<file path="src/rtl/multicycle_alu_pkg.sv">
// -----------------------------------------------------------------------------
// multicycle_alu_pkg
// Purpose : shared definitions for the multi-cycle execute-stage ALU.
//           OP code values as driven by the ALU control decoder, the FSM state
//           encoding, and a helper that classifies iterative ops.
// Ports   : none (package)
// Config  : none
// -----------------------------------------------------------------------------
package multicycle_alu_pkg;

    localparam logic [2:0] OP_ADD = 3'b000;
    localparam logic [2:0] OP_SUB = 3'b001;
    localparam logic [2:0] OP_AND = 3'b010;
    localparam logic [2:0] OP_OR  = 3'b011;
    localparam logic [2:0] OP_SLT = 3'b100;
    localparam logic [2:0] OP_MUL = 3'b101;
    localparam logic [2:0] OP_DIV = 3'b110;
    localparam logic [2:0] OP_NOP = 3'b111;

    typedef enum logic [1:0] {
        S_IDLE = 2'd0,
        S_MUL  = 2'd1,
        S_DIV  = 2'd2
    } state_t;

    // True for ops that take WIDTH iterations instead of one cycle.
    function automatic logic is_multicycle(input logic [2:0] op);
        return (op == OP_MUL) || (op == OP_DIV);
    endfunction

endpackage

</file>
<file path="src/rtl/multicycle_alu_if.sv">
// -----------------------------------------------------------------------------
// multicycle_alu_if
// Purpose : bundles the ALU operand/command and result/status signals.
// Signals : start, op, a, b          (master -> slave)
//           result, zero, busy, done, div_zero, ovf (slave -> master)
// Config  : ALU_OVF_EN adds the ovf signal; absent otherwise.
//
// Handshake: the master raises start with op/a/b valid. The slave accepts the
// command on any rising edge where start=1 and busy=0; a/b are captured at that
// edge and may change afterwards. While busy=1, start is ignored. Completion is
// signalled by a single-cycle done pulse; result/zero/div_zero(/ovf) are valid
// from that cycle and are held until the next completion. A new command may be
// presented in the same cycle that done is high.
// -----------------------------------------------------------------------------
interface multicycle_alu_if #(
    parameter int WIDTH = 32
);
    logic             start;
    logic [2:0]       op;
    logic [WIDTH-1:0] a;
    logic [WIDTH-1:0] b;
    logic [WIDTH-1:0] result;
    logic             zero;
    logic             busy;
    logic             done;
    logic             div_zero;
`ifdef ALU_OVF_EN
    logic             ovf;
`endif

    modport master (
        output start, op, a, b,
        input  result, zero, busy, done, div_zero
`ifdef ALU_OVF_EN
        , input ovf
`endif
    );

    modport slave (
        input  start, op, a, b,
        output result, zero, busy, done, div_zero
`ifdef ALU_OVF_EN
        , output ovf
`endif
    );
endinterface

</file>
<file path="src/rtl/multicycle_alu_muldiv_iter.sv">
// -----------------------------------------------------------------------------
// muldiv_iter
// Purpose : shared iterative datapath for unsigned shift-add multiply and
//           unsigned restoring divide. One iteration per i_step edge; WIDTH
//           iterations give the full answer.
// Ports   : i_clk, i_rst_n  clock, synchronous active-low reset
//           i_load          capture operands (acc cleared, q=A, m=B)
//           i_step          perform one iteration
//           i_is_div        iteration kind: 1 = divide, 0 = multiply
//           i_a, i_b        operands
//           o_result        value the result register will hold after this
//                           step (product low bits or quotient)
// Config  : none
// -----------------------------------------------------------------------------
module muldiv_iter
#(
    parameter int WIDTH = 32
)
(
    input  logic             i_clk,
    input  logic             i_rst_n,
    input  logic             i_load,
    input  logic             i_step,
    input  logic             i_is_div,
    input  logic [WIDTH-1:0] i_a,
    input  logic [WIDTH-1:0] i_b,
    output logic [WIDTH-1:0] o_result
);

    // r_acc: product accumulator (mul) / partial remainder (div)
    // r_q  : multiplier shifted right (mul) / dividend->quotient (div)
    // r_m  : multiplicand shifted left (mul) / fixed divisor (div)
    logic [WIDTH-1:0] r_acc, r_q, r_m;
    logic [WIDTH-1:0] w_acc_nxt, w_q_nxt, w_m_nxt;
    logic [WIDTH:0]   w_shift, w_trial;

    always_comb begin
        // Remainder shifted left with the next dividend bit; WIDTH+1 bits so the
        // trial subtraction's borrow lands in the top bit.
        w_shift   = {r_acc, r_q[WIDTH-1]};
        w_trial   = w_shift - {1'b0, r_m};
        w_acc_nxt = r_acc;
        w_q_nxt   = r_q;
        w_m_nxt   = r_m;
        if (i_is_div) begin
            if (!w_trial[WIDTH]) begin
                w_acc_nxt = w_trial[WIDTH-1:0];
                w_q_nxt   = {r_q[WIDTH-2:0], 1'b1};
            end else begin
                // Restore: shifted remainder is below the divisor, fits WIDTH.
                w_acc_nxt = w_shift[WIDTH-1:0];
                w_q_nxt   = {r_q[WIDTH-2:0], 1'b0};
            end
        end else begin
            w_acc_nxt = r_q[0] ? (r_acc + r_m) : r_acc;
            w_q_nxt   = r_q >> 1;
            w_m_nxt   = r_m << 1;
        end
        o_result = i_is_div ? w_q_nxt : w_acc_nxt;
    end

    always_ff @(posedge i_clk) begin
        if (!i_rst_n) begin
            r_acc <= '0;
            r_q   <= '0;
            r_m   <= '0;
        end else if (i_load) begin
            r_acc <= '0;
            r_q   <= i_a;
            r_m   <= i_b;
        end else if (i_step) begin
            r_acc <= w_acc_nxt;
            r_q   <= w_q_nxt;
            r_m   <= w_m_nxt;
        end
    end

endmodule

</file>
<file path="src/rtl/multicycle_alu.sv">
// -----------------------------------------------------------------------------
// multicycle_alu
// Purpose : execute-stage ALU. add/sub/and/or/slt/nop complete in one cycle;
//           mul/div iterate for WIDTH cycles with busy asserted. Holds the
//           control FSM, the one-cycle datapath and the output registers.
// Ports   : i_clk        clock, all state on rising edge
//           i_rst_n      synchronous active-low reset
//           bus          multicycle_alu_if.slave (start/op/a/b in,
//                        result/zero/busy/done/div_zero[/ovf] out)
//           o_dbg_state  current FSM state
// Config  : ALU_OVF_EN  - when defined, signed overflow of add/sub is reported
//                         on bus.ovf; otherwise that logic is not built.
// -----------------------------------------------------------------------------
module multicycle_alu
    import multicycle_alu_pkg::*;
#(
    parameter int WIDTH = 32
)
(
    input  logic           i_clk,
    input  logic           i_rst_n,
    multicycle_alu_if.slave bus,
    output state_t         o_dbg_state
);

    localparam int CW = $clog2(WIDTH);

    state_t           r_state, w_state_nxt;
    logic [CW-1:0]    r_cnt, w_cnt_nxt;
    logic [WIDTH-1:0] r_result;
    logic             r_zero, r_done, r_div_zero, r_b_zero;
    logic             w_accept, w_load, w_step, w_finish, w_single;
    logic [WIDTH-1:0] w_alu_result, w_md_result, w_md_final;

    // ---------------- one-cycle datapath ----------------
    always_comb begin
        w_alu_result = '0;
        case (bus.op)
            OP_ADD:  w_alu_result = bus.a + bus.b;
            OP_SUB:  w_alu_result = bus.a - bus.b;
            OP_AND:  w_alu_result = bus.a & bus.b;
            OP_OR:   w_alu_result = bus.a | bus.b;
            OP_SLT:  w_alu_result = {{(WIDTH-1){1'b0}}, ($signed(bus.a) < $signed(bus.b))};
            default: w_alu_result = '0;
        endcase
    end

`ifdef ALU_OVF_EN
    logic r_ovf, w_alu_ovf;
    // Overflow when operands (B inverted for sub) share a sign the result lacks.
    always_comb begin
        w_alu_ovf = 1'b0;
        if (bus.op == OP_ADD)
            w_alu_ovf = (bus.a[WIDTH-1] == bus.b[WIDTH-1]) &&
                        (w_alu_result[WIDTH-1] != bus.a[WIDTH-1]);
        else if (bus.op == OP_SUB)
            w_alu_ovf = (bus.a[WIDTH-1] != bus.b[WIDTH-1]) &&
                        (w_alu_result[WIDTH-1] != bus.a[WIDTH-1]);
    end
`endif

    // ---------------- FSM ----------------
    always_ff @(posedge i_clk) begin
        if (!i_rst_n) begin
            r_state <= S_IDLE;
            r_cnt   <= '0;
        end else begin
            r_state <= w_state_nxt;
            r_cnt   <= w_cnt_nxt;
        end
    end

    always_comb begin
        w_state_nxt = r_state;
        w_cnt_nxt   = r_cnt;
        w_accept    = 1'b0;
        w_load      = 1'b0;
        w_step      = 1'b0;
        case (r_state)
            S_IDLE: begin
                if (bus.start) begin
                    w_accept = 1'b1;
                    if (is_multicycle(bus.op)) begin
                        w_load      = 1'b1;
                        w_cnt_nxt   = CW'(WIDTH - 1);
                        w_state_nxt = (bus.op == OP_MUL) ? S_MUL : S_DIV;
                    end
                end
            end
            S_MUL, S_DIV: begin
                w_step = 1'b1;
                if (r_cnt == '0) w_state_nxt = S_IDLE;
                else             w_cnt_nxt   = r_cnt - 1'b1;
            end
            default: w_state_nxt = S_IDLE;
        endcase
    end

    assign w_single = w_accept && !is_multicycle(bus.op);
    assign w_finish = w_step && (r_cnt == '0);

    muldiv_iter #(.WIDTH(WIDTH)) u_muldiv (
        .i_clk    (i_clk),
        .i_rst_n  (i_rst_n),
        .i_load   (w_load),
        .i_step   (w_step),
        .i_is_div (r_state == S_DIV),
        .i_a      (bus.a),
        .i_b      (bus.b),
        .o_result (w_md_result)
    );

    // Divide by zero forces all-ones regardless of what the iterations produce.
    assign w_md_final = ((r_state == S_DIV) && r_b_zero) ? '1 : w_md_result;

    // ---------------- output registers ----------------
    always_ff @(posedge i_clk) begin
        if (!i_rst_n) begin
            r_result   <= '0;
            r_zero     <= 1'b1;
            r_done     <= 1'b0;
            r_div_zero <= 1'b0;
            r_b_zero   <= 1'b0;
`ifdef ALU_OVF_EN
            r_ovf      <= 1'b0;
`endif
        end else begin
            r_done <= 1'b0;
            if (w_load) r_b_zero <= (bus.b == '0);
            if (w_single) begin
                r_done     <= 1'b1;
                r_div_zero <= 1'b0;
                // nop completes but leaves result/zero alone.
                if (bus.op != OP_NOP) begin
                    r_result <= w_alu_result;
                    r_zero   <= (w_alu_result == '0);
                end
`ifdef ALU_OVF_EN
                r_ovf <= w_alu_ovf;
`endif
            end else if (w_finish) begin
                r_done     <= 1'b1;
                r_result   <= w_md_final;
                r_zero     <= (w_md_final == '0);
                r_div_zero <= (r_state == S_DIV) && r_b_zero;
`ifdef ALU_OVF_EN
                r_ovf <= 1'b0;
`endif
            end
        end
    end

    assign bus.result   = r_result;
    assign bus.zero     = r_zero;
    assign bus.busy     = (r_state != S_IDLE);
    assign bus.done     = r_done;
    assign bus.div_zero = r_div_zero;
`ifdef ALU_OVF_EN
    assign bus.ovf      = r_ovf;
`endif
    assign o_dbg_state  = r_state;

endmodule

</file>
<file path="src/flat_wrapper.sv">
// flat-port wrapper written by rule: the top's interface ports become plain ports
module multicycle_alu_flat import multicycle_alu_pkg::*;
#(
    parameter int WIDTH = 32
)
  (i_clk, i_rst_n, o_dbg_state, bus_start, bus_op, bus_a, bus_b, bus_result, bus_zero, bus_busy, bus_done, bus_div_zero);
  multicycle_alu_if #(.WIDTH(WIDTH)) bus_i ();
  input  logic i_clk;
  input  logic i_rst_n;
  output state_t o_dbg_state;
  input wire logic [$bits(bus_i.start)-1:0] bus_start;
  input wire logic [$bits(bus_i.op)-1:0] bus_op;
  input wire logic [$bits(bus_i.a)-1:0] bus_a;
  input wire logic [$bits(bus_i.b)-1:0] bus_b;
  output wire logic [$bits(bus_i.result)-1:0] bus_result;
  output wire logic [$bits(bus_i.zero)-1:0] bus_zero;
  output wire logic [$bits(bus_i.busy)-1:0] bus_busy;
  output wire logic [$bits(bus_i.done)-1:0] bus_done;
  output wire logic [$bits(bus_i.div_zero)-1:0] bus_div_zero;
  assign bus_i.start = bus_start;
  assign bus_i.op = bus_op;
  assign bus_i.a = bus_a;
  assign bus_i.b = bus_b;
  assign bus_result = bus_i.result;
  assign bus_zero = bus_i.zero;
  assign bus_busy = bus_i.busy;
  assign bus_done = bus_i.done;
  assign bus_div_zero = bus_i.div_zero;
  multicycle_alu #(.WIDTH(WIDTH)) u_core (.i_clk(i_clk), .i_rst_n(i_rst_n), .bus(bus_i), .o_dbg_state(o_dbg_state));
endmodule
</file>
<file path="config.mk">
export PLATFORM = asap7
export DESIGN_NAME = multicycle_alu_flat
export DESIGN_NICKNAME = d
export VERILOG_FILES = /design/src/rtl/multicycle_alu_pkg.sv /design/src/rtl/multicycle_alu_if.sv /design/src/rtl/multicycle_alu_muldiv_iter.sv /design/src/rtl/multicycle_alu.sv /design/src/flat_wrapper.sv
export SDC_FILE = /design/constraint.sdc
export NUM_CORES = 1
export LEC_CHECK = 0
export ABC_CLOCK_PERIOD_IN_PS = 584
export BUFFER_PORTS_ARGS = -buffer_cell BUFx2_ASAP7_75t_R
export CAP_MARGIN = 15
export CORE_MARGIN = 1.2
export CORE_UTILIZATION = 55
export CORNER = BC
export DETAILED_ROUTE_END_ITERATION = 6
export GPL_TIMING_DRIVEN = 0
export HOLD_SLACK_MARGIN = 5.0
export PLACE_DENSITY = 0.75
export SLEW_MARGIN = 20
export SYNTH_ARGS = -nofsm -noshare
export SYNTH_HDL_FRONTEND = slang
export SYNTH_SLANG_ARGS = --single-unit
</file>
<file path="constraint.sdc">
# times in ps, capacitances in fF
create_clock -name i_clk -period 584 [get_ports i_clk]
set_input_delay 87.6 -clock i_clk [delete_from_list [all_inputs] [get_ports i_clk]]
set_output_delay 87.6 -clock i_clk [all_outputs]
set_load 2 [all_outputs]
</file>
==> flow_summary.yaml, run 1 <==
routing:
  wirelength_mm: 9.23
  drt-pass1-iter-count: 6
  drt-wirelength-per-cell_um: 3.24
  vias_per_cell: 9.17
  vias: 26100
  drt_iter0_drc: 624
  ant_nets: 0
  drc: 0
sta:
  clock.fmax_mhz: 1840
  hold_viol: 0
  timing.final.ws_setup_ps: 39.9
  finalSetupViolations: 0
  rsz0062_at_grt: "no"
  fin_crit_sh_pct: 93.2
  slew_viol_final: 0
  worstMarginPinSlew_ps: 84.9
  finalCriticalPeriod_ps: 544
  hold_slack_ps: 41.3
  relSlewSlack_pct: 73.5
  clock_skew_ps: 8.45
layout:
  fill_cells: 2820
  nets: 2743
  diodes: 0
  drive_gt1_share_pct: 47.3
  final_cell_mix: "BUFx2 (254), AND2x2 (254), AO21x1 (248)"
  area_delta_synth_final_pct: 6.22
critical_path:
  worstPathRequired_ps: 638
  cp.arrival_ps: 598
  startpoint_type: "input pin"
  cp-end-kind: "register"
  path_max_fanout: 8
  r2r_setup_slack_ps: 72
  critical_path_class: "input pin to register"
pwr:
  p_per_area_nw_per_um2: 5830
  ir_drop_mv: 2.60
  leakagePower_nw: 233
job:
  maxCapViolations: 0
yosys:
  synth_fp_nets: 2670
  ys_ff_latch: 139
  synthArstFlopShare_pct: 0
  synth_warnings: 1
  synth.distinct_cells: 47
  avgSynthCellArea_um2: 0.113
  synth_ff_type: "DFFHQNx1"
  ys_seq_area_share_pct: 13.9
  syn_inst: 2595
  synth_area_um2: 292
grt:
  grt_pass1_vias: 22500
  track_usage_pct: 16.7
  grt_first_pass_wirelength_mm: 13.2
  grt-ovfl-total: 0
  grt_max_degree: 19
clock_tree:
  postCtsSetupBuffers: 0
  cts_buffers: 17
  path_clk_slew_ps: 12
  cts-htree-levels: 4
  cts_resized: 0
  cts-root-buf: "BUFx8"
  clock-sinks: 139
  clk_latency_ps: 66
  clockBufferDepth: 2
  cts_tree: "built"
  hold_buffers: 0
worst_hold_path:
  hp-class: "register to register"
status:
  status: "finished clean"
placement:
  io_buffer_count: 54
  hpwlAfterDp_mm: 7.37
  pre_cts_ws_ps: -13.9
  gp_congestion: 0.659
floorplan:
  die_h_um: 25.5
  die-area_um2: 648
  die_w_um: 25.5
  io_pins: 108
  core-area_um2: 522
  initial_core_util_pct: 56.1
  num_rows: 84
[power breakdown]
group | total, mW | internal [mW] | leakage [nW] | switching, mW
Sequential | 0.405 | 0.391 | 22.8 | 0.0146
Clock | 0.534 | 0.294 | 7.31 | 0.239
Combinational | 0.872 | 0.429 | 203 | 0.443
Total | 1.81 | 1.11 | 233 | 0.697
[cell type report]
type                            instances  area, um^2  area share, %
Multi-Input combinational cell       2012         224           72.2
Tap cell                              168        4.90           1.58
Timing Repair Buffer                   54        3.94           1.27
Buffer                                233        18.3           5.88
Clock inverter                         15        4.05           1.30
Sequential cell                       139        40.5           13.0
Clock buffer                           17        5.31           1.71
Inverter                              211        9.24           2.98
[state kept, by name, indices dropped and copies added, names as in the netlist, 2 cells and up]
signal                 cells
u_core.u_muldiv.r_q       32
u_core.u_muldiv.r_m       32
u_core.u_muldiv.r_acc     32
u_core.bus.result         32
u_core.r_cnt               5
u_core.o_dbg_state         2
[layer usage]
| metal | global-route usage, % | vias up | wire length, um |
|---|---|---|---|
| M1 | - | 9285 | - |
| M2 | 38.0 | 13900 | 3040 |
| M3 | 32.3 | 2590 | 4240 |
| M4 | 7.33 | 287 | 1650 |
| M5 | 3.65 | 32 | 271 |
| M6 | 0 | 0 | 23 |
| M7 | 0 | - | 0 |
[synth_stat cells (32+ instances only)]
cell / number / area (um^2)
AND2x2: 254 / 22.2
AO21x1: 248 / 21.7
INVx1: 210 / 9.19
BUFx2: 200 / 14.6
NAND2x1: 145 / 12.7
XNOR2x2: 145 / 23.3
DFFHQNx1: 139 / 40.5
AND3x1: 134 / 11.7
OA21x2: 130 / 13.3
OA211x2: 117 / 13.6
MAJx2: 110 / 14.4
NOR2x1: 87 / 7.61
OR2x2: 79 / 6.91
OR3x1: 71 / 6.21
XOR2x2: 54 / 8.66
AO22x1: 48 / 6.30
OR4x1: 40 / 4.08
AO221x1: 36 / 5.25
AOI21x1: 35 / 4.08
OAI21x1: 32 / 3.73
[worst paths after layout]
check                         startpoint                   end  depth (start not counted)
setup / recovery                bus_b[7]       u_core.bus.zero                         22
setup reg to reg  u_core.u_muldiv.r_m[1]       u_core.bus.zero                         17
hold / removal      u_core.bus.result[9]  u_core.bus.result[9]                          1
hold reg to reg     u_core.bus.result[9]  u_core.bus.result[9]                          1
[worst max-delay path, stage by stage]
cell	delay, ps
BUFx2	21
XOR2x2	35
AOI211x1	27
AND3x1	32
AO221x1	25
OA211x2	26
OR2x2	16
AND3x1	18
OR2x2	17
MAJx2	18
MAJx2	20
FAx1	17
AND3x1	19
AOI21x1	18
NAND2x1	9
OR5x1	33
OR5x1	33
OR4x1	31
OR3x1	23
OR5x1	33
OA22x2	20
AOI21x1	8
[stage by stage]
| step | TNS, ps | instances | instance area (um^2) | utilization, % | total power [mW] |
|---|---|---|---|---|---|
| CTS | 0 | 2849 | 311 | 59.5 | 1.79 |
| global placement | -11.6 | 2817 | 301 | 57.8 | 1.27 |
| global route | 0 | 2849 | 311 | 59.5 | 1.84 |
| detailed placement | -13.9 | 2817 | 301 | 57.8 | 1.27 |
| finish | 0 | 2849 | 311 | 59.5 | 1.81 |
| floorplan | 0 | 2595 | 292 | - | 1.16 |
[logic make-up after synthesis]
| family | after synthesis | synth area share (%) |
|---|---|---|
| AND/OR/NAND/NOR | 904 | 28.5 |
| XOR/XNOR | 206 | 11.3 |
| AO/OA/AOI/OAI | 787 | 31.6 |
| adder cells (fa/ha/maj) | 115 | 5.28 |
| buffers and inverters | 444 | 9.41 |
| flip-flops | 139 | 13.9 |
(Power assumes the default switching activity.)
==> inputs of run 2 (changes only) <==
--- a/config.mk
+++ b/config.mk
@@ -18,4 +18,6 @@
 export SLEW_MARGIN = 20
 export SYNTH_ARGS = -nofsm -noshare
 export SYNTH_HDL_FRONTEND = slang
+export SYNTH_HIERARCHICAL = 1
+export SYNTH_MINIMUM_KEEP_SIZE = 0
 export SYNTH_SLANG_ARGS = --single-unit
==> run 2 against run 1 <==
Net effect: register-to-register slack worse by 24 ps; fmax is 1.5% higher; cell area increased by 2.7%; non-clock buffer count rose by 35; first-iteration DRC count rose by 28%; total power grew 7.8%; sequential share of layout area is 0.34 points lower; critical endpoint is now u_core/bus.zero; largest power group unchanged.
==> flow_summary.yaml, run 2 <==
status:
  status: "finished clean"
routing:
  vias_per_cell: 9.16
  drt-wirelength-per-cell_um: 3.15
  drt_iter0_drc: 797
  maxUsedRoutingLayer: "M6"
  drc: 0
  vias: 26800
  wl_m3_mm: 4.20
  wl_m2_mm: 3.20
  wl_m4_mm: 1.51
  drt-pass1-iter-count: 6
  wirelength_mm: 9.21
  ant_nets: 0
job:
  maxCapViolations: 0
sta:
  clock_skew_ps: 14.1
  tns_ps: 0
  relSlewSlack_pct: 74.1
  slew_viol_final: 0
  clock.fmax_mhz: 1870
  hold_slack_ps: 40.8
  worstMarginPinSlew_ps: 83.0
  fin_crit_sh_pct: 91.8
  finalCriticalPeriod_ps: 536
  hold_viol: 0
  finalSetupViolations: 0
  rsz0062_at_grt: "no"
yosys:
  yosysMostFrequentCell: "AO21x1"
  yosys.area.top_type: "DFFHQNx1"
  synth_warnings: 34
  netlist_top_cells_count: "AO21x1 (261), AND2x2 (239), INVx1 (201)"
  synthArstFlopShare_pct: 0
  synth_fp_nets: 2689
  syn_inst: 2616
  yosys.area.top_type_share_pct: 13.6
  synth_ff_type: "DFFHQNx1"
  ys_seq_area_share_pct: 13.6
  ys_ff_latch: 139
  synth.area.top_cells: "DFFHQNx1 (14%), XNOR2x2 (8.1%), AO21x1 (7.7%), AND2x2 (7.0%), OA211x2 (6.7%)"
  synth.distinct_cells: 59
  synth_area_um2: 298
  avgSynthCellArea_um2: 0.114
placement:
  hpwlAfterDp_mm: 7.52
  dp.cells: 2891
  io_buffer_count: 105
  gp_congestion: 0.663
floorplan:
  io_pins: 108
  die_w_um: 25.7
  core-area_um2: 533
  die_h_um: 25.7
  initial_core_util_pct: 56.0
  die-area_um2: 660
  num_rows: 85
critical_path:
  critical_path_class: "register to register"
  r2r_setup_slack_ps: 48
  cp.arrival_ps: 591
  crit_path_top_delay_cell: "DFFHQNx1"
  crit_chain: "INVx1 -> FAx1 -> MAJx2 -> OAI21x1 -> AOI211x1 -> OA221x2 -> OA31x2 -> OA211x2 -> AO21x1 -> XNOR2x1 -> AND2x2 -> AO21x1 -> OR4x1 -> OR5x1 -> OR4x1 -> OR4x1 -> OR5x1 -> AND3x1 -> INVx1 -> OA21x2"
  startpoint_type: "register"
  max_stage_delay_ps: 44
  startpoint: "u_core/u_muldiv/r_m[1]"
  rr_startpoint: "u_core/u_muldiv/r_m[1]"
  reg2reg_depth: 20
  worstReg2RegEnd: "u_core/bus.zero"
  path_max_fanout: 5
  crit_top_cell: "OR4x1"
  worstPathRequired_ps: 639
  cp-end-kind: "register"
worst_hold_path:
  hp-class: "register to register"
  holdPathStages: 1
  hold_start: "u_core/bus.result[2]"
  min_to: "u_core/bus.result[2]"
clock_tree:
  cts-root-buf: "BUFx8"
  path_clk_slew_ps: 11
  hold_buffers: 0
  cts-htree-levels: 4
  cts_tree: "built"
  clock-sinks: 139
  clockBufferDepth: 2
  clk_latency_ps: 67
  postCtsSetupBuffers: 0
  cts_buffers: 17
  cts_resized: 0
pwr:
  ir_drop_mv: 4.06
  leakagePower_nw: 239
  p_per_area_nw_per_um2: 6120
grt:
  grt_max_degree: 17
  grt_first_pass_wirelength_mm: 13.3
  grt_pass1_vias: 22700
  grt-ovfl-total: 0
  track_usage_pct: 16.0
layout:
  mostFrequentLayoutCell: "BUFx2"
  area_delta_synth_final_pct: 6.89
  drive_gt1_share_pct: 48.4
  nets: 2813
  diodes: 0
  final_cell_mix: "BUFx2 (274), AO21x1 (261), AND2x2 (239)"
  fin_cells: 2923
==> run 2: cell count changes after synthesis, sizes merged, moves of 15 or more <==
cell / before / now
OA211: 117 / 172
OR3: 71 / 120
MAJ: 110 / 83
OR2: 79 / 52
OA21: 130 / 106
AND3: 134 / 113
XNOR2: 152 / 171
XOR2: 54 / 73
AO22: 48 / 30
AO221: 36 / 52
BUF: 233 / 217
AO21: 248 / 263
OAI21: 32 / 47
OR5: 21 / 6
==> run 2: final cells by class <==
type	instances	area [um^2]
Clock inverter	11	1.59
Timing Repair Buffer	105	7.65
Clock buffer	21	6.37
Fill cell	2921	214
Multi-Input combinational cell	2054	231
Buffer	217	17.4
Inverter	206	9.08
Tap cell	170	4.96
Sequential cell	139	40.5
==> run 2: worst max-delay path by stage <==
stage                      end  slack, ps  cells past startpoint
3_3_place_gp   u_core/bus.zero         56                     20
3_5_place_dp   u_core/bus.zero         56                     20
2_1_floorplan  u_core/bus.zero         99                     20
5_1_grt        u_core/bus.zero         42                     20
4_1_cts        u_core/bus.zero         56                     20
6_report       u_core/bus.zero         48                     20
==> run 2: logic make-up (layout without fill, tap and decap cells) <==
family	count (synthesis)	after routing	synth area share (%)
AOI/OAI and AO/OA	850	850	33.8
adders and majority gates	86	86	3.85
and+or+nand+nor	874	874	26.6
DFF	139	139	13.6
xor gates and xnor gates	244	244	13.2
buffers and inverters	423	560	8.88
==> run 2: power breakdown <==
part           internal [mW]  leakage (nW)  switching [mW]
sequential             0.397          22.7          0.0178
clock                  0.331          7.37           0.200
combinational          0.505           208           0.501
==> run 2: metrics by stage <==
stage	utilization [%]	instance area [um^2]	total power [mW]	setup WS [ps]
2_1_floorplan	-	298	1.27	99.4
3_3_place_gp	58.4	311	1.40	56.4
3_5_place_dp	58.4	311	1.41	56.2
4_1_cts	59.9	319	1.93	55.8
5_1_grt	59.9	319	1.99	42.1
6_report	59.9	319	1.95	48.1
==> run 2: critical path, delay by kind of cell, from the launching register on <==
kind | cells | cell delay (ps)
adder cells (fa/ha/maj) | 2 | 54
AND/OR/NAND/NOR | 7 | 188
flip-flops | 1 | 44
XOR/XNOR | 1 | 15
AO/OA/AOI/OAI | 8 | 186
buffers and inverters | 2 | 33
==> run 2: metal layers <==
layer / track usage [%] / vias up
M7: 0 / -
M1: - / 9547
M5: 3.55 / 13
M6: 0 / 0
M3: 30.7 / 2576
M2: 37.6 / 14400
M4: 5.75 / 209
